The PDK used here is ASAP7 with modified .lib files: the timing, capacitance and power values were changed, while the .lef, .gds and wire RC files are unchanged. All results below are for the modified .lib, and differ from what the original PDK gives.

### config.mk
export PLATFORM = asap7
export DESIGN_NAME = log_reader_arbiter
export DESIGN_NICKNAME = d
export VERILOG_FILES = /design/src/rtl/beehive_vr_pkg.sv /design/src/rtl/log_reader_rr_pick.sv /design/src/rtl/log_reader_arbiter.sv
export SDC_FILE = /design/constraint.sdc
export NUM_CORES = 1
export LEC_CHECK = 0
export ABC_AREA = 1
export BC_NLDM_LIB_FILES = /design/modified/asap7sc7p5t_AO_RVT_FF_nldm_211120.lib /design/modified/asap7sc7p5t_INVBUF_RVT_FF_nldm_220122.lib /design/modified/asap7sc7p5t_OA_RVT_FF_nldm_211120.lib /design/modified/asap7sc7p5t_SIMPLE_RVT_FF_nldm_211120.lib /design/modified/asap7sc7p5t_SEQ_RVT_FF_nldm_220123.lib
export BUFFER_PORTS_ARGS = -buffer_cell BUFx2_ASAP7_75t_R
export CORE_AREA = 1 1 39.7 39.9
export CORNER = BC
export DETAILED_ROUTE_END_ITERATION = 8
export DIE_AREA = 0 0 40.7 40.9
export GPL_TIMING_DRIVEN = 0
export PLACE_DENSITY = 0.3
export SETUP_SLACK_MARGIN = 2.0
export SYNTH_ARGS = -nofsm -noshare
export SYNTH_HDL_FRONTEND = slang
export SYNTH_HIERARCHICAL = 1
export SYNTH_MINIMUM_KEEP_SIZE = 0
export SYNTH_SLANG_ARGS = --single-unit
### constraint.sdc
# times in ps, capacitances in fF
create_clock -name clk -period 160 [get_ports clk]
set_clock_uncertainty 20 [all_clocks]
set_input_delay 8 -clock clk [delete_from_list [all_inputs] [get_ports clk]]
set_output_delay 8 -clock clk [all_outputs]
set_load 2 [all_outputs]
### src/rtl/beehive_vr_pkg.sv
// beehive_vr_pkg: shared widths for the log header / log stream datapath.
// Consumers import these to size log addresses, log data beats and the
// per-stream metadata that rides alongside the log data.
package beehive_vr_pkg;

  // Log header ring depth; address ports carry one extra wrap bit (MSB).
  localparam int LOG_HDR_DEPTH_W = 8;
  // Log data beat width in bits.
  localparam int LOG_W           = 512;
  // Generic integer field width (view numbers etc.).
  localparam int INT_W           = 32;
  // UDP length field width.
  localparam int UDP_LENGTH_W    = 16;

endpackage

### src/rtl/log_reader_rr_pick.sv
// log_reader_rr_pick: combinational round-robin picker.
// Searches req starting at the index after last_idx and wrapping around.
//   req       : request vector
//   last_idx  : index served most recently
//   grant     : one-hot winner (all zero when nothing requests)
//   grant_idx : binary index of the winner
//   grant_val : any request present
module log_reader_rr_pick #(
  parameter int NUM_REQ = 2,
  parameter int IDX_W   = (NUM_REQ > 1) ? $clog2(NUM_REQ) : 1
) (
  input  logic [NUM_REQ-1:0] req,
  input  logic [IDX_W-1:0]   last_idx,
  output logic [NUM_REQ-1:0] grant,
  output logic [IDX_W-1:0]   grant_idx,
  output logic               grant_val
);

  // Walk offsets from farthest to nearest so the nearest requester after
  // last_idx is the final (winning) assignment.
  always_comb begin
    grant     = '0;
    grant_idx = '0;
    grant_val = 1'b0;
    for (int i = NUM_REQ; i >= 1; i--) begin
      int c;
      c = int'(last_idx) + i;
      if (c >= NUM_REQ) c = c - NUM_REQ;
      if (req[c]) begin
        grant_val = 1'b1;
        grant_idx = IDX_W'(c);
        grant     = '0;
        grant[c]  = 1'b1;
      end
    end
  end

endmodule

### src/rtl/log_reader_arbiter.sv
// log_reader_arbiter: shares one log reader between NUM_REQ requesters.
// IDLE picks a requester round-robin and accepts its range, ISSUE presents
// the latched range to the reader, STREAM steers the reader's data stream
// to the owner until the last beat transfers.
//   clk, rst                      : clock, async active-high reset
//   req_arb_*                     : per-requester range requests
//   arb_req_rdy                   : one-hot request accept (IDLE only)
//   arb_reader_req_*              : range request to the log reader
//   reader_arb_data_*             : log reader output stream
//   arb_reader_data_rdy           : backpressure to the log reader
//   arb_req_data_*                : stream to the owner (payload broadcast)
//   arb_busy                      : high whenever not IDLE
module log_reader_arbiter
  import beehive_vr_pkg::*;
#(
  parameter int NUM_REQ        = 2,
  parameter int LOG_PADBYTES_W = $clog2(LOG_W/8)
) (
  input  logic                                          clk,
  input  logic                                          rst,

  input  logic [NUM_REQ-1:0]                            req_arb_val,
  input  logic [NUM_REQ-1:0][LOG_HDR_DEPTH_W:0]         req_arb_addr_start,
  input  logic [NUM_REQ-1:0][LOG_HDR_DEPTH_W:0]         req_arb_addr_end,
  output logic [NUM_REQ-1:0]                            arb_req_rdy,

  output logic                                          arb_reader_req_val,
  output logic [LOG_HDR_DEPTH_W:0]                      arb_reader_addr_start,
  output logic [LOG_HDR_DEPTH_W:0]                      arb_reader_addr_end,
  input  logic                                          reader_arb_req_rdy,

  input  logic                                          reader_arb_data_val,
  input  logic [INT_W-1:0]                              reader_arb_last_view,
  input  logic [UDP_LENGTH_W-1:0]                       reader_arb_entries_len,
  input  logic [LOG_W-1:0]                              reader_arb_data,
  input  logic [LOG_PADBYTES_W-1:0]                     reader_arb_padbytes,
  input  logic                                          reader_arb_last,
  output logic                                          arb_reader_data_rdy,

  output logic [NUM_REQ-1:0]                            arb_req_data_val,
  output logic [NUM_REQ-1:0]                            arb_req_data_last,
  output logic [INT_W-1:0]                              arb_req_last_view,
  output logic [UDP_LENGTH_W-1:0]                       arb_req_entries_len,
  output logic [LOG_W-1:0]                              arb_req_data,
  output logic [LOG_PADBYTES_W-1:0]                     arb_req_padbytes,
  input  logic [NUM_REQ-1:0]                            req_arb_data_rdy,

  output logic                                          arb_busy
);

  localparam int IDX_W = (NUM_REQ > 1) ? $clog2(NUM_REQ) : 1;

  typedef enum logic [1:0] {IDLE, ISSUE, STREAM} state_t;

  state_t                 state;
  logic [IDX_W-1:0]       last_served;
  logic [IDX_W-1:0]       owner;
  logic [LOG_HDR_DEPTH_W:0] addr_start_q;
  logic [LOG_HDR_DEPTH_W:0] addr_end_q;

  logic [NUM_REQ-1:0]     grant;
  logic [IDX_W-1:0]       grant_idx;
  logic                   grant_val;
  logic                   last_xfer;

  log_reader_rr_pick #(.NUM_REQ(NUM_REQ), .IDX_W(IDX_W)) u_pick (
    .req       (req_arb_val),
    .last_idx  (last_served),
    .grant     (grant),
    .grant_idx (grant_idx),
    .grant_val (grant_val)
  );

  assign last_xfer = reader_arb_data_val & arb_reader_data_rdy & reader_arb_last;

  always_ff @(posedge clk or posedge rst) begin
    if (rst) begin
      state        <= IDLE;
      last_served  <= IDX_W'(NUM_REQ-1);
      owner        <= '0;
      addr_start_q <= '0;
      addr_end_q   <= '0;
    end else begin
      case (state)
        IDLE: if (grant_val) begin
          owner        <= grant_idx;
          addr_start_q <= req_arb_addr_start[grant_idx];
          addr_end_q   <= req_arb_addr_end[grant_idx];
          state        <= ISSUE;
        end
        ISSUE: if (reader_arb_req_rdy) state <= STREAM;
        STREAM: if (last_xfer) begin
          last_served <= owner;
          state       <= IDLE;
        end
        default: state <= IDLE;
      endcase
    end
  end

  // Accept is combinational so the winner sees rdy in the cycle it is
  // picked; gated by rst so nothing is accepted while reset is held.
  assign arb_req_rdy           = (state == IDLE && !rst) ? grant : '0;
  assign arb_reader_req_val    = (state == ISSUE);
  assign arb_reader_addr_start = addr_start_q;
  assign arb_reader_addr_end   = addr_end_q;
  assign arb_busy              = (state != IDLE);
  assign arb_reader_data_rdy   = (state == STREAM) & req_arb_data_rdy[owner];

  always_comb begin
    arb_req_data_val  = '0;
    arb_req_data_last = '0;
    if (state == STREAM) begin
      arb_req_data_val[owner]  = reader_arb_data_val;
      arb_req_data_last[owner] = reader_arb_data_val & reader_arb_last;
    end
  end

  // Payload fields are shared by all requesters; only valid/last steer.
  assign arb_req_last_view   = reader_arb_last_view;
  assign arb_req_entries_len = reader_arb_entries_len;
  assign arb_req_data        = reader_arb_data;
  assign arb_req_padbytes    = reader_arb_padbytes;

endmodule

### asap7_excerpts/config.mk
# Excerpt of asap7/config.mk
# A value set with ?= is a default, which the design's own settings replace.
export DONT_USE_CELLS          = *x1p*_ASAP7* *xp*_ASAP7*
export DONT_USE_CELLS          += SDF* ICG*
export PLACE_DENSITY ?= 0.60
export MIN_ROUTING_LAYER       ?= M2
export MIN_CLK_ROUTING_LAYER   ?= M4
export MAX_ROUTING_LAYER       ?= M7
### asap7_excerpts/tech.lef
# Excerpt of asap7/lef/asap7_tech_1x_201209.lef
LAYER M1
  TYPE ROUTING ;
  DIRECTION VERTICAL ;
  PITCH 0.036 ;
  WIDTH 0.018 ;
END M1
LAYER M2
  TYPE ROUTING ;
  DIRECTION HORIZONTAL ;
  WIDTH 0.018 ;
  PITCH 0.045 0.036 ;
END M2
LAYER M3
  TYPE ROUTING ;
  DIRECTION VERTICAL ;
  PITCH 0.036 ;
  WIDTH 0.018 ;
END M3
LAYER M4
  TYPE ROUTING ;
  DIRECTION HORIZONTAL ;
  PITCH 0.048 ;
  WIDTH 0.024 ;
END M4
LAYER M5
  TYPE ROUTING ;
  DIRECTION VERTICAL ;
  PITCH 0.048 ;
  WIDTH 0.024 ;
END M5
LAYER M6
  TYPE ROUTING ;
  DIRECTION HORIZONTAL ;
  PITCH 0.064 ;
  WIDTH 0.032 ;
END M6
LAYER M7
  TYPE ROUTING ;
  DIRECTION VERTICAL ;
  PITCH 0.064 ;
  WIDTH 0.032 ;
  TYPE ROUTING ;
  DIRECTION VERTICAL ;
END M7
# Excerpt of asap7/lef/asap7sc7p5t_28_R_1x_220121a.lef
SITE asap7sc7p5t
  CLASS CORE ;
  SIZE 0.054 BY 0.270 ;
END asap7sc7p5t
### asap7_excerpts/setRC.tcl
# Excerpt of asap7/setRC.tcl
# kohm/um and fF/um, for estimates until the routed wires are extracted.
set_layer_rc -layer M2 -resistance 4.62311E-02 -capacitance 1.84542E-01
set_layer_rc -layer M3 -resistance 3.63251E-02 -capacitance 1.53955E-01
set_layer_rc -layer M4 -resistance 2.03083E-02 -capacitance 1.89434E-01
set_layer_rc -layer M5 -resistance 1.93005E-02 -capacitance 1.71593E-01
set_layer_rc -layer M6 -resistance 1.18619E-02 -capacitance 1.76146E-01
set_layer_rc -layer M7 -resistance 1.25311E-02 -capacitance 1.47030E-01
set_wire_rc -signal -resistance 3.23151E-02 -capacitance 1.73323E-01
set_wire_rc -clock -resistance 5.13971E-02 -capacitance 1.44549E-01
### asap7_excerpts/modified/cells.lib
/* modified .lib: these are not the original PDK's values */
/* Excerpt of the modified library that the flow read. It holds, for a selection of cell families,
   the type with the most instances after synthesis (run 1). Some cells of the worst setup path
   after synthesis (run 1) are included. Delay tables are given for some arcs of that path, cut to
   the rows and columns near its slews and loads. Of an arc's conditions, only those that set its
   delay on the path are kept. The other tables are samples, cut to their first index points. All
   files have the units and conditions of the first. Everything else is left out. */
/* /design/modified/asap7sc7p5t_AO_RVT_FF_nldm_211120.lib (modified) */
library (asap7sc7p5t_AO_RVT_FF_nldm_211120) {
  delay_model : table_lookup;
  capacitive_load_unit (1,ff);
  leakage_power_unit : "1pW";
  time_unit : "1ps";
  voltage_unit : "1V";
  input_threshold_pct_fall : 50;
  input_threshold_pct_rise : 50;
  nom_voltage : 0.77;
  output_threshold_pct_fall : 50;
  output_threshold_pct_rise : 50;
  slew_lower_threshold_pct_fall : 10;
  slew_lower_threshold_pct_rise : 10;
  slew_upper_threshold_pct_fall : 90;
  slew_upper_threshold_pct_rise : 90;
  lu_table_template (delay_template_7x7_x1) {
    variable_1 : input_net_transition;
    variable_2 : total_output_net_capacitance;
  }
  cell (AO21x1_ASAP7_75t_R) {
    area : 0.08748;
    pin (Y) {
      direction : output;
      function : "(A1 * A2) + (B)";
      timing () {
        related_pin : "B";
        timing_sense : positive_unate;
        timing_type : combinational;
        when : "(!A1 * A2)";
        cell_fall (delay_template_7x7_x1) {
          index_1 ("5, 10");
          index_2 ("0.72, 1.44");
          values ( \
            "12.5882, 14.4219", \
            "13.5246, 15.3597" \
          );
        }
      }
    }
    pin (A1) {
      direction : input;
      capacitance : 0.589008;
    }
    pin (A2) {
      direction : input;
      capacitance : 0.602464;
    }
    pin (B) {
      direction : input;
      capacitance : 0.60274;
    }
  }
  cell (AOI21x1_ASAP7_75t_R) {
    area : 0.11664;
    leakage_power () {
      value : 46.0518;
    }
    pin (Y) {
      direction : output;
      function : "(!A1 * !B) + (!A2 * !B)";
      timing () {
        related_pin : "A2";
        timing_sense : negative_unate;
        timing_type : combinational;
        cell_rise (delay_template_7x7_x1) {
          index_1 ("5, 10, 20");
          index_2 ("0.36, 0.72, 1.44");
          values ( \
            "5.55999, 6.3638, 7.92787", \
            "6.52306, 7.37139, 8.95675", \
            "7.89174, 8.89098, 10.7227" \
          );
        }
      }
    }
    pin (A1) {
      direction : input;
      capacitance : 1.1778;
    }
    pin (A2) {
      direction : input;
      capacitance : 1.03528;
    }
    pin (B) {
      direction : input;
      capacitance : 1.17954;
    }
  }
}
/* /design/modified/asap7sc7p5t_INVBUF_RVT_FF_nldm_220122.lib (modified) */
library (asap7sc7p5t_INVBUF_RVT_FF_nldm_211120) {
  lu_table_template (delay_template_7x7_x1) {
    variable_1 : input_net_transition;
    variable_2 : total_output_net_capacitance;
  }
  power_lut_template (power_template_7x7_x1) {
    variable_1 : input_transition_time;
    variable_2 : total_output_net_capacitance;
  }
  cell (BUFx2_ASAP7_75t_R) {
    area : 0.0729;
    leakage_power () {
      value : 43.4893;
    }
    pin (Y) {
      direction : output;
      function : "A";
      internal_power () {
        related_pin : "A";
        rise_power (power_template_7x7_x1) {
          index_1 ("5, 10");
          index_2 ("1.44, 2.88, 5.76");
          values ( \
            "0.182499, 0.190827, 0.199667", \
            "0.177036, 0.184288, 0.192703" \
          );
        }
      }
    }
    pin (A) {
      direction : input;
      capacitance : 0.502027;
    }
  }
  cell (BUFx3_ASAP7_75t_R) {
    area : 0.08748;
    pin (Y) {
      direction : output;
      function : "A";
      timing () {
        related_pin : "A";
        timing_sense : positive_unate;
        timing_type : combinational;
        cell_rise (delay_template_7x7_x1) {
          index_1 ("5, 10, 20");
          index_2 ("5.76, 11.52");
          values ( \
            "10.5095, 13.9641", \
            "11.4819, 14.9315", \
            "13.2564, 16.678" \
          );
        }
      }
    }
    pin (A) {
      direction : input;
      capacitance : 0.603356;
    }
  }
  cell (INVx1_ASAP7_75t_R) {
    area : 0.04374;
    leakage_power () {
      value : 29.3546;
    }
    pin (Y) {
      direction : output;
      function : "!A";
      timing () {
        related_pin : "A";
        timing_sense : negative_unate;
        timing_type : combinational;
        cell_rise (delay_template_7x7_x1) {
          index_1 ("5, 10");
          index_2 ("0.72, 1.44");
          values ( \
            "3.65512, 5.04493", \
            "4.69528, 6.22841" \
          );
        }
      }
    }
    pin (A) {
      direction : input;
      capacitance : 0.663205;
    }
  }
}
/* /design/modified/asap7sc7p5t_OA_RVT_FF_nldm_211120.lib (modified) */
library (asap7sc7p5t_OA_RVT_FF_nldm_211120) {
  lu_table_template (delay_template_7x7_x1) {
    variable_1 : input_net_transition;
    variable_2 : total_output_net_capacitance;
  }
  cell (OAI21x1_ASAP7_75t_R) {
    area : 0.11664;
    leakage_power () {
      value : 93.4061;
    }
    pin (Y) {
      direction : output;
      function : "(!A1 * !A2) + (!B)";
      timing () {
        related_pin : "A1";
        timing_sense : negative_unate;
        timing_type : combinational;
        cell_rise (delay_template_7x7_x1) {
          index_1 ("5, 10");
          index_2 ("0.72, 1.44, 2.88");
          values ( \
            "5.56559, 6.96423, 9.67031", \
            "6.66455, 8.04124, 10.7556" \
          );
        }
      }
    }
    pin (A1) {
      direction : input;
      capacitance : 1.07811;
    }
    pin (A2) {
      direction : input;
      capacitance : 0.93866;
    }
    pin (B) {
      direction : input;
      capacitance : 1.19963;
    }
  }
}
/* /design/modified/asap7sc7p5t_SIMPLE_RVT_FF_nldm_211120.lib (modified) */
library (asap7sc7p5t_SIMPLE_RVT_FF_nldm_250407) {
  lu_table_template (delay_template_7x7) {
    variable_1 : input_net_transition;
    variable_2 : total_output_net_capacitance;
  }
  power_lut_template (power_template_7x7) {
    variable_1 : input_transition_time;
    variable_2 : total_output_net_capacitance;
  }
  cell (AND3x1_ASAP7_75t_R) {
    area : 0.08748;
    cell_leakage_power : 36.7549;
    leakage_power () {
      value : 36.7549;
    }
    pin (Y) {
      direction : output;
      function : "(A * B * C)";
      timing () {
        related_pin : "A";
        timing_sense : positive_unate;
        timing_type : combinational;
        cell_rise (delay_template_7x7) {
          index_1 ("5, 10");
          index_2 ("0.72, 1.44, 2.88");
          values ( \
            "17.9585, 20.8772, 25.8611", \
            "19.3902, 22.2927, 27.2689" \
          );
        }
      }
    }
    pin (A) {
      direction : input;
      capacitance : 0.646789;
    }
    pin (B) {
      direction : input;
      capacitance : 0.606323;
    }
    pin (C) {
      direction : input;
      capacitance : 0.638963;
    }
  }
  cell (NAND2x1_ASAP7_75t_R) {
    area : 0.08748;
    cell_leakage_power : 37.2416;
    leakage_power () {
      value : 37.2416;
    }
    pin (Y) {
      direction : output;
      function : "(!A) + (!B)";
      timing () {
        related_pin : "A";
        timing_sense : negative_unate;
        timing_type : combinational;
        cell_rise (delay_template_7x7) {
          index_1 ("5, 10, 20");
          index_2 ("0.72, 1.44, 2.88");
          values ( \
            "7.83249, 9.85477, 13.7858", \
            "9.48792, 11.5223, 15.4801", \
            "12.4172, 14.8378, 18.9516" \
          );
        }
      }
    }
    pin (A) {
      direction : input;
      capacitance : 0.766076;
    }
    pin (B) {
      direction : input;
      capacitance : 0.76719;
    }
  }
  cell (NOR2x1_ASAP7_75t_R) {
    area : 0.08748;
    cell_leakage_power : 40.8269;
    leakage_power () {
      value : 40.8269;
    }
    pin (Y) {
      direction : output;
      function : "(!A * !B)";
      timing () {
        related_pin : "B";
        timing_sense : negative_unate;
        timing_type : combinational;
        cell_rise (delay_template_7x7) {
          index_1 ("5, 10, 20");
          index_2 ("0.72, 1.44");
          values ( \
            "3.70328, 4.91994", \
            "4.55746, 5.84666", \
            "5.65362, 7.37955" \
          );
        }
      }
      internal_power () {
        related_pin : "B";
        rise_power (power_template_7x7) {
          index_1 ("5, 10");
          index_2 ("0.72, 1.44");
          values ( \
            "0.588605, 0.602207", \
            "0.573481, 0.584762" \
          );
        }
      }
    }
    pin (A) {
      direction : input;
      capacitance : 0.849763;
    }
    pin (B) {
      direction : input;
      capacitance : 0.861268;
    }
  }
  cell (TIEHIx1_ASAP7_75t_R) {
    area : 0.04374;
    cell_leakage_power : 0.614041;
    leakage_power () {
      value : 0.614041;
    }
    pin (H) {
      direction : output;
      function : "1";
    }
  }
}
/* /design/modified/asap7sc7p5t_SEQ_RVT_FF_nldm_220123.lib (modified) */
library (asap7sc7p5t_SEQ_RVT_FF_nldm_220123) {
  lu_table_template (delay_template_7x7) {
    variable_1 : input_net_transition;
    variable_2 : total_output_net_capacitance;
  }
  power_lut_template (passive_power_template_7x1) {
    variable_1 : input_transition_time;
  }
  cell (DFFASRHQNx1_ASAP7_75t_R) {
    area : 0.37908;
    leakage_power () {
      value : 154.444;
    }
    pin (QN) {
      direction : output;
      function : "IQN";
      timing () {
        related_pin : "CLK";
        timing_sense : non_unate;
        timing_type : rising_edge;
        cell_rise (delay_template_7x7) {
          index_1 ("5, 10, 20");
          index_2 ("0.72, 1.44, 2.88");
          values ( \
            "26.969, 29.5473, 33.8029", \
            "28.0751, 30.6607, 34.9184", \
            "30.0518, 32.6377, 36.895" \
          );
        }
      }
    }
    pin (CLK) {
      direction : input;
      capacitance : 0.4629;
      internal_power () {
        when : "(!D * !RESETN * !SETN * !QN)";
        rise_power (passive_power_template_7x1) {
          index_1 ("5, 10");
          values ( \
            "0.25422, 0.250542" \
          );
        }
      }
    }
    pin (D) {
      direction : input;
      capacitance : 0.573555;
    }
    pin (RESETN) {
      direction : input;
      capacitance : 0.738676;
    }
    pin (SETN) {
      direction : input;
      capacitance : 1.0713;
    }
    ff (IQN,IQNN) {
      clear : "!SETN";
      clocked_on : "CLK";
      next_state : "!D";
      preset : "!RESETN";
    }
  }
}
(results with the modified .lib)
Cells and area after synthesis (run 1), for the excerpt's cell types
instances and area
  cell                          number  area (um^2)
  BUFx2                         569     41.480
  NOR2x1                        53      4.636
  INVx1                         52      2.274
  DFFASRHQNx1                   22      8.340
  AOI21x1                       20      2.333
  AO21x1                        18      1.575
  BUFx3                         4       0.350
  NAND2x1                       3       0.262
  OAI21x1                       2       0.233
  AND3x1                        2       0.175
  TIEHIx1                       1       0.044
  types not in the excerpt (5)  9       1.312
  total                         755     63.015

Worst setup path after synthesis (run 1), arc by arc
OpenSTA, ideal clock, no wires.

start of the path
  path kind = reg-to-reg
  launch clock arrival = 0.0 ps

arcs
  cell         pins       edges         slew at the input (ps)  fanout  load capacitance (fF)  arc delay (ps)  arrival at the output (ps)
  DFFASRHQNx1  CLK -> QN  rise -> rise  0.0                     1       0.66                   25.7            25.7
  INVx1        A -> Y     rise -> fall  9.5                     3       2.36                   7.1             32.7
  INVx1        A -> Y     fall -> rise  9.7                     1       0.82                   4.8             37.6
  NOR2x1       A -> Y     rise -> fall  5.7                     1       0.86                   4.7             42.3
  NOR2x1       B -> Y     fall -> rise  5.4                     2       1.11                   4.4             46.7
  BUFx3        A -> Y     rise -> rise  6.2                     10      7.46                   11.8            58.4
  BUFx3        A -> Y     rise -> rise  11.7                    10      8.21                   13.2            71.7
  NOR2x1       A -> Y     rise -> fall  12.7                    1       0.60                   5.4             77.1
  AO21x1       B -> Y     fall -> fall  5.5                     1       1.04                   13.5            90.6
  AOI21x1      A2 -> Y    fall -> rise  7.3                     1       0.57                   6.5             97.1

at the end point
  arrival time = 97.1 ps
  data required time = 129.2 ps
  setup slack = 32.1 ps

(results with the modified .lib)
==> out/results.env, run 1 <==
SYN-CELL-AREA_UM2=63.0
ROUTED_WIRE_LENGTH_PER_INSTANCE_UM=6.48
POWER.IR.VDD_WORST_V=0.00350
CRIT_ARRIVAL_PS=144
START_KIND='flip-flop'
DIE_AREA_UM2=1660
GRT_UTIL_ALL_LAYERS=0.0845
LEAKAGEPOWER_uW=0.0370
HP-CLASS='in -> reg'
CORE.ROWCOUNT=143
NUMPORTBUFFERS=637
R2R_START='last_served$_DFFE_PP1P_'
MAXSLEWHEADROOM=0.781
VIAS=9663
SETUP_REPAIR_AFTER_GLOBAL_ROUTING_MISSED_ITS_MARGIN='no'
PLACEMENT.SETUP.WORST_SLACK_PS=0.811
INITIAL_CORE_UTIL=0.0422
TYPE_OF_DESTINATION_OF_THE_CRITICAL_PATH='flip-flop'
SYNTH.FF_LATCH_COUNT=22
POWER.DENSITY_CELL_AREA_nW_PER_UM2=16700
CP_NUM_BUF_INV=6
SETUP_VIOLATIONS=0
SYNTH_CELL_TYPES=16
ANTENNA_DIODE_COUNT=0
CORE_AREA_UM2=1490
GRT_PASS1_VIAS=9935
ANTENNA_VIOLATING_NETS_POST_ROUTE=0
CRIT_PATH_FREQUENT_CELL='NOR2x1_ASAP7_75t_R'
WORST_PATH_MAX_DELAY_CELL='DFFASRHQNx1_ASAP7_75t_R'
PERIOD_NEEDED_PS=149
CTS_TREE='built'
CP_CELL_SEQUENCE='INVx2 -> INVx1 -> NOR2x1 -> NOR2x1 -> BUFx6f -> BUFx6f -> NOR2x1 -> BUFx2 -> AO21x1 -> BUFx2 -> AOI21x1'
CPLARGESTDELAYFAMILY='buffers and inverters'
GRT_START_MAX_NET_PINS=18
PERIOD_SHARE=0.932
GR-TOTAL-OVERFLOW=0
YOSYSSEQAREASHARE=0.132
PLACED_CELLS=1771
DETAIL_ROUTE.FIRST_PASS.ITERATIONS=4
PATH_CLASS='reg -> reg'
DRIVE_GT1_FRAC=0.876
TIMING.MAX_CAP.VIOLATIONS=0
DPL.HPWL_MM=11.9
POSTSYNTHAREAPERCELL_UM2=0.0835
FINAL-HOLD-VIOLATION-COUNT=2
CLOCK_PIN_SLEW_WORST_SETUP_AND_HOLD_PATHS_PS=13
AVGVIACOUNTPERCELL=5.10
GLOBALPLACE.CONGESTION=0.610
MAX_FREQ_MHz=6710
PIN_COUNT=1204
FIN_CELLS=1894
GRT_FIRST_PASS_WIRELENGTH_MM=14.0
FP.DIEW_UM=40.7
OUTCOME='finished, violations left'
STARTPOINT='last_served$_DFFE_PP1P_'
SYNTHESIS.INSTANCES=755
REMAINING_DRC_ERRORS=0
MIN_FROM='req_arb_val[1]'
DRT_FIRST_ITER_VIOLATIONS=95
TIMING.FINAL.WS_SETUP_PS=10.9
DATA_REQUIRED_TIME_AT_THE_WORST_ENDPOINT_PS=154
CLOCK_PATH_BUFFERS=2
TIMING_WORST_SLEW_PIN_VALUE_PS=70.2
MOSTFREQUENTLAYOUTCELLS='BUFx2_ASAP7_75t_R (1324), NOR2x1_ASAP7_75t_R (53), INVx1_ASAP7_75t_R (50), DFFASRHQNx1_ASAP7_75t_R (22), TIEHIx1_ASAP7_75t_R (22)'
HTREE_NUM_LEVELS=1
DRT_WL_TOTAL_MM=12.3
SLOWEST_STAGE_DELAY_CP_PS=31
FAILED_CHECKS='negative hold slack'
CLK_ROOT_BUFFER_CELL='BUFx8_ASAP7_75t_R'
FINAL_NET_COUNT=2149
FIN_TNS_SETUP_PS=0
CTS_MADE_BUFFERS=3
FINAL-MAX-SLEW-VIOLATION-COUNT=0
WORST-PATH-MAX-FANOUT=6
LAYOUT-AREA-OVERHEAD-VS-SYNTH_PCT=107
YOSYSWARNINGCOUNT=33
CTS.SINKS=22
CLK_LATENCY_PS=24
DIE_H_UM=40.9
MOST_COMMON_CELL_AFTER_LAYOUT_FILL_AND_TAPS_ASIDE='BUFx2_ASAP7_75t_R'
FIN_HOLD_WS_PS=-0.760
-- through the flow --
stage | hold slack (ps) | instance area [um2] | utilization | power (uW)
finish | -0.760 | 131 | 0.0875 | 2180
global route | 0.362 | 131 | 0.0875 | 2360
CTS | 0.131 | 130 | 0.0870 | 2270
detailed placement | 1.63 | 121 | 0.0809 | 2030
global placement | 1.52 | 121 | 0.0809 | 2040
floorplan | -8.98 | 63.9 | - | 1260
-- synthesized netlist by cell type --
cell type                number  share of area
TIEHIx1_ASAP7_75t_R           1        0.00069
BUFx3_ASAP7_75t_R             4         0.0056
OAI21x1_ASAP7_75t_R           2         0.0037
BUFx6f_ASAP7_75t_R            1         0.0023
NAND2x2_ASAP7_75t_R           1         0.0023
BUFx2_ASAP7_75t_R           569           0.66
NAND2x1_ASAP7_75t_R           3         0.0042
AO21x1_ASAP7_75t_R           18          0.025
NOR3x1_ASAP7_75t_R            4          0.010
DFFASRHQNx1_ASAP7_75t_R      22           0.13
INVx1_ASAP7_75t_R            52          0.036
NOR2x1_ASAP7_75t_R           53          0.074
AND3x1_ASAP7_75t_R            2         0.0028
AOI21x1_ASAP7_75t_R          20          0.037
INVx2_ASAP7_75t_R             2         0.0019
BUFx12f_ASAP7_75t_R           1         0.0042
-- power by group --
group          switching, uW  internal [uW]
Sequential              42.6            279
Combinational            974            737
Clock                   75.2           69.6
Total                   1090           1090
-- flip-flops by register name, summed over array words and instances (netlist names) --
signal	count
last_served	1
state	2
arb_reader_addr_end	9
arb_reader_addr_start	9
owner	1
-- routing by layer --
| metal | GRT usage | up-vias | wire, um |
|---|---|---|---|
| M1 | - | 3221 | - |
| M4 | 0.104 | 692 | 2740 |
| M2 | 0.118 | 4217 | 3270 |
| M6 | 0.000148 | 0 | 2 |
| M7 | 0 | - | 0 |
| M5 | 0.0806 | 10 | 2080 |
| M3 | 0.129 | 1523 | 4190 |
-- tightest hold or removal path, cell delays in order --
cell and delay (ps):
BUFx2_ASAP7_75t_R 8, NOR2x1_ASAP7_75t_R 4, INVx1_ASAP7_75t_R 3, INVx1_ASAP7_75t_R 3, NOR2x1_ASAP7_75t_R 6, BUFx6f_ASAP7_75t_R 10
NOR2x1_ASAP7_75t_R 5, AOI21x1_ASAP7_75t_R 5
-- worst paths after layout --
check | slack, ps | cells past startpoint | end
worst max register to register | 11 | 11 | arb_reader_addr_start[5]$_DFFE_PP0P_
max in group asynchronous | 88 | 6 | last_served$_DFFE_PP1P_
worst min register to register | 12 | 3 | arb_reader_addr_end[0]$_DFFE_PP0P_
worst max-delay path | 11 | 11 | arb_reader_addr_start[5]$_DFFE_PP0P_
worst min-delay path | -0.8 | 8 | owner$_DFFE_PP0P_
min in group asynchronous | 0.8 | 6 | arb_reader_addr_end[5]$_DFFE_PP0P_
-- area by class of cell --
class                           instances  area [um2]
Sequential cell                        22        8.34
Clock buffer                            3       0.525
Tie cell                               22       0.962
Timing Repair Buffer                  757        55.3
Tap cell                              358        10.4
Fill cell                            6116        1360
Inverter                               54        2.42
Multi-Input combinational cell        103        10.1
Buffer                                575        42.5
-- cells by family (layout without fill, tap and decap cells) --
kind of cell	Yosys count	in the layout	synth area share
and+or+nand+nor	63	63	0.0930
buffers and inverters	629	1389	0.708
other	1	22	0.000694
DFF	22	22	0.132
AOI/OAI and AO/OA	40	40	0.0657
-- repair_timing --
| action | 4_1_cts | 5_1_grt |
|---|---|---|
| endpoints found under the hold margin | 29 | 14 |
| pin swaps | 0 | 1 |
| gates cloned | 0 | 0 |
| endpoints found under the setup margin | 5 | 19 |
| gates resized for setup | 5 | 11 |
| setup buffers | 0 | 1 |
| hold buffers | 115 | 4 |
Note: power is estimated with default switching activity, not from simulation.
==> run 2: changes to the inputs <==
Settings changed: GPL_ROUTABILITY_DRIVEN set to 1, PLACE_DENSITY 0.3 to 0.38.
(results with the modified .lib)
==> out/results.env, run 2 (same netlist as run 1, synthesis figures left out) <==
CTS_SETUP_BUFFERS=0
TIMING.FINAL.WS_SETUP_PS=8.91
LAYOUT-AREA-OVERHEAD-VS-SYNTH_PCT=106
WL_M3_MM=4.09
USE_M2=0.113
CLOCK_PIN_SLEW_WORST_SETUP_AND_HOLD_PATHS_PS=17
REMAINING_DRC_ERRORS=0
CP_NUM_BUF_INV=4
DPL.HPWL_MM=12.1
TIMING.MAX_CAP.VIOLATIONS=0
GR-MAX-USAGE-LAYER='M3'
DATA_REQUIRED_TIME_AT_THE_WORST_ENDPOINT_PS=132
PATH_CLASS='reg -> out'
GRT_UTIL_ALL_LAYERS=0.0859
PLACE_AREA_UM2=121
TYPE_OF_DESTINATION_OF_THE_CRITICAL_PATH='output port'
DETAIL_ROUTE.FIRST_PASS.ITERATIONS=4
FINAL-MAX-SLEW-VIOLATION-COUNT=0
MOST_COMMON_CELL_AFTER_LAYOUT_FILL_AND_TAPS_ASIDE='BUFx2_ASAP7_75t_R'
START_KIND='flip-flop'
POWER.DENSITY_CELL_AREA_nW_PER_UM2=16600
WL_M4_MM=3.12
GRT_PASS1_VIAS=9702
CTS_MADE_BUFFERS=3
FILLERS=6060
CTS.SINKS=22
GLOBALPLACE.CONGESTION=0.601
POWER.IR.VDD_WORST_V=0.00395
ANTENNA_DIODE_COUNT=0
WIRELENGTH_M2_MM=3.08
M3_USAGE=0.125
CP_CELL_SEQUENCE='INVx1 -> INVx1 -> NOR2x1 -> NOR2x1 -> BUFx2 -> AND3x1 -> BUFx2'
PIN_COUNT=1204
DRIVE_GT1_FRAC=0.873
GRT_START_MAX_NET_PINS=14
MOSTFREQUENTLAYOUTCELLS='BUFx2_ASAP7_75t_R (1321), NOR2x1_ASAP7_75t_R (53), INVx1_ASAP7_75t_R (52), DFFASRHQNx1_ASAP7_75t_R (22), TIEHIx1_ASAP7_75t_R (22)'
CORE_AREA_UM2=1490
UTILIZATION=0.0871
DRT_FIRST_ITER_VIOLATIONS=77
DIE_AREA_UM2=1660
LEAKAGEPOWER_uW=0.0368
AVGVIACOUNTPERCELL=5.17
INITIAL_CORE_UTIL=0.0422
TIMING_WORST_SLEW_PIN_VALUE_PS=35.1
CLK_LATENCY_PS=26
VIAS=9784
WORST-PATH-MAX-FANOUT=3
GR-TOTAL-OVERFLOW=0
SETUP_REPAIR_AFTER_GLOBAL_ROUTING_MISSED_ITS_MARGIN='yes'
PERIOD_NEEDED_PS=151
SETUP_VIOLATIONS=0
MAX_FREQ_MHz=6620
FINAL_NET_COUNT=2145
DRT_WL_TOTAL_MM=12.5
CLOCK_PATH_BUFFERS=2
WORST_PATH_MAX_DELAY_CELL='DFFASRHQNx1_ASAP7_75t_R'
SLOWEST_STAGE_DELAY_CP_PS=29
FIN_TNS_SETUP_PS=0
PLACEMENT.SETUP.WORST_SLACK_PS=3.13
PERIOD_SHARE=0.944
CRIT_ARRIVAL_PS=123
CTS_TREE='built'
OUTCOME='finished, violations left'
GRT_USE_M4=0.117
MAXSLEWHEADROOM=0.890
FAILED_CHECKS='negative hold slack'
FINAL-HOLD-VIOLATION-COUNT=2
GRT_FIRST_PASS_WIRELENGTH_MM=14.2
HTREE_NUM_LEVELS=1
FIN_HOLD_WS_PS=-1.91
CLK_ROOT_BUFFER_CELL='BUFx8_ASAP7_75t_R'
ROUTED_WIRE_LENGTH_PER_INSTANCE_UM=6.61
ANTENNA_VIOLATING_NETS_POST_ROUTE=0
CPLARGESTDELAYFAMILY='buffers and inverters'
DIE_H_UM=40.9
CORE.ROWCOUNT=143
FP.DIEW_UM=40.7
HP-CLASS='in -> reg'
NUMPORTBUFFERS=637
LAYOUT.CELL_AREA.NON_FILLER_UM2=130
-- run 2: per-stage QoR --
step / std cells / total power (uW)
floorplan: 776 / 1260
global placement: 1771 / 2030
detailed placement: 1771 / 2030
CTS: 1890 / 2270
global route: 1891 / 2340
finish: 1891 / 2160
-- run 2: final cells by class --
| type | instances | area (um2) | share of cell area |
|---|---|---|---|
| Clock inverter | 1 | 0.0729 | 0.000560 |
| Tap cell | 358 | 10.4 | 0.0803 |
| Clock buffer | 3 | 0.525 | 0.00403 |
| Timing Repair Buffer | 753 | 54.9 | 0.422 |
| Buffer | 575 | 42.4 | 0.326 |
| Inverter | 54 | 2.39 | 0.0184 |
| Sequential cell | 22 | 8.34 | 0.0641 |
| Tie cell | 22 | 0.962 | 0.00740 |
| Multi-Input combinational cell | 103 | 10.1 | 0.0773 |
-- run 2: timing repair --
item / CTS / global route
hold endpoints to repair: 34 / 1
hold buffers: 115 / 1
endpoints found under the setup margin: 3 / 15
gates resized for setup: 1 / 9
-- run 2: path summary, 6_finish.rpt --
check | start | endpoint | cells past startpoint | slack, ps
setup / recovery | last_served$_DFFE_PP1P_ | arb_req_rdy[1] | 7 | 9
setup reg to reg | last_served$_DFFE_PP1P_ | arb_reader_addr_end[7]$_DFFE_PP0P_ | 10 | 9
hold reg to reg | arb_reader_addr_end[2]$_DFFE_PP0P_ | arb_reader_addr_end[2]$_DFFE_PP0P_ | 3 | 12
hold / removal | req_arb_val[0] | owner$_DFFE_PP0P_ | 8 | -2
max in group asynchronous | rst | arb_reader_addr_end[0]$_DFFE_PP0P_ | 8 | 83
min in group asynchronous | rst | last_served$_DFFE_PP1P_ | 7 | 4
-- run 2: power breakdown --
part | switching (uW) | internal, uW
Combinational | 967 | 724
Clock | 76.9 | 72.1
Sequential | 41.8 | 279
Total | 1090 | 1070
-- run 2: worst reg2reg max path: cells and delay by family, from the launching register on --
kind / cells / stage delay [ps]
compound gates: 2 / 24
simple gates: 3 / 21
flops: 1 / 29
buf+inv: 5 / 44
-- run 2: routing by layer --
metal | vias to the layer above | part of all wire
M1 | 3214 | -
M2 | 4261 | 0.25
M3 | 1585 | 0.33
M4 | 708 | 0.25
M5 | 16 | 0.18
M6 | 0 | 0.00080
M7 | - | 0
==> run 3: changes to the inputs <==
Settings changed: ABC_AREA 1 to 0, BUFFER_PORTS_ARGS -buffer_cell BUFx2_ASAP7_75t_R to -buffer_cell BUFx3_ASAP7_75t_R, CELL_PAD_IN_SITES_DETAIL_PLACEMENT set to 1, CELL_PAD_IN_SITES_GLOBAL_PLACEMENT set to 1, CORE_AREA 1 1 39.7 39.9 to 1 1 40.6 40.8, DIE_AREA 0 0 40.7 40.9 to 0 0 41.6 41.8, PLACE_DENSITY 0.38 to 0.48.
(results with the modified .lib)
==> out/results.env, run 3 <==
OUTCOME='complete, no violations'
YOSYSWARNINGCOUNT=33
CTS_MADE_BUFFERS=3
WORSTHOLDENDPOINT='arb_reader_addr_start[3]$_DFFE_PP0P_'
TYPE_OF_DESTINATION_OF_THE_CRITICAL_PATH='output port'
WORST-PATH-MAX-FANOUT=3
ANTENNA_VIOLATING_NETS_POST_ROUTE=0
PIN_COUNT=1204
GR-TOTAL-OVERFLOW=0
PLACED_CELLS=1747
TIMING.REG2REG.SETUP_SLACK_PS=11
PATH_CLASS='reg -> out'
GRT_UTIL_ALL_LAYERS=0.0851
PERIOD_NEEDED_PS=152
CLOCK_SHARE_OF_POWER=0.070
LAYOUT.CELL_AREA.NON_FILLER_UM2=138
CLK_ROOT_BUFFER_CELL='BUFx8_ASAP7_75t_R'
MIN_FROM='req_arb_addr_start[12]'
GRT_PASS1_VIAS=9900
TOP_CELLS_BY_AREA_SYNTH='BUFx2_ASAP7_75t_R (69%), DFFASRHQNx1_ASAP7_75t_R (14%), AOI21x1_ASAP7_75t_R (3.6%)'
NUMPORTBUFFERS=637
CORE_AREA_UM2=1570
DRT_WL_TOTAL_MM=12.9
POWER.IR.VDD_WORST_V=0.00363
DIE_AREA_UM2=1740
CLK_LATENCY_PS=24
HTREE_NUM_LEVELS=1
START_KIND='flip-flop'
P_SWITCHING_uW=1100
POSTSYNTHAREAPERCELL_UM2=0.0842
MOSTFREQUENTLAYOUTCELLS='BUFx2_ASAP7_75t_R (681), BUFx3_ASAP7_75t_R (645), INVx1_ASAP7_75t_R (40), DFFASRHQNx1_ASAP7_75t_R (22), TIEHIx1_ASAP7_75t_R (22)'
POWER.DENSITY_CELL_AREA_nW_PER_UM2=17000
YOSYSSEQAREASHARE=0.137
LAYOUT-AREA-OVERHEAD-VS-SYNTH_PCT=126
AVGVIACOUNTPERCELL=5.21
FINAL_NET_COUNT=2112
FIN_TNS_SETUP_PS=0
SYNTHDOMINANTCELLAREASHARE=0.687
VIAS=9730
INITIAL_CORE_UTIL=0.0387
DETAIL_ROUTE.FIRST_PASS.ITERATIONS=4
CLOCK_PATH_BUFFERS=2
SYNTH_LARGEST_AREA_CELL='BUFx2_ASAP7_75t_R'
FRACTION_OF_POWER_SPENT_SWITCHING_NETS=0.472
FINAL-HOLD-VIOLATION-COUNT=0
DRT_FIRST_ITER_VIOLATIONS=124
TIMING_WORST_SLEW_PIN_VALUE_PS=61.1
REMAINING_DRC_ERRORS=0
CLOCK_PIN_SLEW_WORST_SETUP_AND_HOLD_PATHS_PS=11
PLACE_AREA_UM2=128
WORSTHOLDPATHCELLS=6
FP.DIEW_UM=41.6
ANTENNA_DIODE_COUNT=0
MAX_FREQ_MHz=6590
CTS.SINKS=22
SYNTH_CELL_TYPES=22
LEAKAGEPOWER_uW=0.0435
UTILIZATION=0.0876
ROUTED_WIRE_LENGTH_PER_INSTANCE_UM=6.91
SYNTH.TOP_CELLS.BY_COUNT='BUFx2_ASAP7_75t_R (572), INVx1_ASAP7_75t_R (41), DFFASRHQNx1_ASAP7_75t_R (22)'
DIE_H_UM=41.8
CORE.ROWCOUNT=147
DPL.HPWL_MM=12.5
SYNTH-MAIN-FF-CELL='DFFASRHQNx1_ASAP7_75t_R'
YOSYS.CELL_COUNT.TOP_TYPE='BUFx2_ASAP7_75t_R'
SEQUENTIAL_SHARE_OF_POWER=0.157
FIN_CELLS=1868
TIMING.MAX_CAP.VIOLATIONS=0
DATA_REQUIRED_TIME_AT_THE_WORST_ENDPOINT_PS=132
DRIVE_GT1_FRAC=0.913
INTPOWER_uW=1230
FINAL-MAX-SLEW-VIOLATION-COUNT=0
CTS_TREE='built'
POWER_FRAC_COMB=0.772
GRT_START_MAX_NET_PINS=22
SYN-CELL-AREA_UM2=60.7
R2R-END='arb_reader_addr_end[6]$_DFFE_PP0P_'
R2R.WORST_PATH.CELLS=5
GLOBALPLACE.CONGESTION=0.594
SYNTHESIS.INSTANCES=721
CRIT_ARRIVAL_PS=124
MAXSLEWHEADROOM=0.809
MOST_COMMON_CELL_AFTER_LAYOUT_FILL_AND_TAPS_ASIDE='BUFx2_ASAP7_75t_R'
HP-CLASS='in -> reg'
R2R_START='state[1]$_DFFE_PP0P_'
SETUP_REPAIR_AFTER_GLOBAL_ROUTING_MISSED_ITS_MARGIN='no'
SYNTH_ASYNC_SR_FLOP_SHARE=1.00
GRT_FIRST_PASS_WIRELENGTH_MM=14.7
PERIOD_SHARE=0.949
SYNTH.FF_LATCH_COUNT=22
SETUP_VIOLATIONS=0
-- run 3: changes by cell type in the layout (fill, tap and decap cells not counted), sizes merged, moves of 3 or more --
| cell | before | now |
|---|---|---|
| AND2 | 0 | 5 |
| INV | 55 | 43 |
| OA21 | 0 | 3 |
| BUF | 1331 | 1334 |
| AO21 | 18 | 3 |
| OA211 | 0 | 18 |
| AND4 | 0 | 3 |
| NOR2 | 53 | 1 |
| NAND2 | 4 | 20 |
| NOR3 | 4 | 0 |
-- run 3: layout make-up --
type,count,area (um2)
buffer,576,42.3
clock buffer,4,0.642
fill,6674,1430
inverter,43,1.94
multi-input combinational,79,8.27
sequential,22,8.34
tap,368,10.7
tie,22,0.962
timing repair buffer,754,64.3
-- run 3: critical path, stage by stage (launching register included) --
cell and delay, ps:
DFFASRHQNx1_ASAP7_75t_R 34, INVx3_ASAP7_75t_R 6, AND4x2_ASAP7_75t_R 30, AND2x2_ASAP7_75t_R 19, BUFx3_ASAP7_75t_R 9
-- run 3: layer usage --
layer  global-route usage  up-vias  routed length [um]  part of all wire
M3                  0.129     1518                4400              0.34
M2                  0.118     4398                3320              0.26
M1                      -     3151                   -                 -
M4                  0.112      647                3150              0.24
M7                      0        -                   0                 0
M5                 0.0760       14                2020              0.16
M6               0.000787        2                  11           0.00085
-- run 3: per-stage QoR --
step                hold slack, ps  setup slack, ps  power [uW]
floorplan                    -8.23             28.0        1210
global placement             0.293            -5.99        2180
detailed placement           0.212            -7.00        2180
CTS                          0.106             2.34        2440
global route                  2.22             2.17        2510
finish                        1.10             8.20        2330
-- run 3: cell families after synthesis --
| group | after synthesis | synth area share |
|---|---|---|
| compound gates | 44 | 0.0828 |
| simple gates | 35 | 0.0533 |
| flops | 22 | 0.137 |
| buf+inv | 619 | 0.726 |
| other cells | 1 | 0.000720 |
-- run 3: how the worst max path moves through the flow --
stage                                        from                                 end  slack (ps)  cells past startpoint
after floorplan              state[1]$_DFFE_PP0P_             last_served$_DFFE_PP1P_          28                      4
after global placement                        rst                      arb_req_rdy[1]          -6                      4
after detailed placement                      rst                      arb_req_rdy[1]          -7                      4
after CTS                 last_served$_DFFE_PP1P_  arb_reader_addr_end[0]$_DFFE_PP0P_           2                      7
after global routing      last_served$_DFFE_PP1P_                      arb_req_rdy[1]           2                      5
final                        state[1]$_DFFE_PP0P_                arb_req_data_last[0]           8                      4
-- run 3: repair_timing --
| action | in CTS | in global routing |
|---|---|---|
| hold buffers | 112 | 0 |
| endpoints found under the hold margin | 43 | 0 |
| pin swaps | 1 | 1 |
| setup buffers | 5 | 0 |
| gates cloned | 0 | 0 |
| endpoints found under the setup margin | 19 | 12 |
| resized for setup | 3 | 5 |
-- run 3: power groups by stage --
stage / clock [uW] / sequential, uW / combinational, uW
final: 164 / 367 / 1800
after detailed placement: 0 / 379 / 1800
after global routing: 175 / 373 / 1960
after CTS: 168 / 368 / 1900
after floorplan: 0 / 365 / 849
after global placement: 0 / 377 / 1800
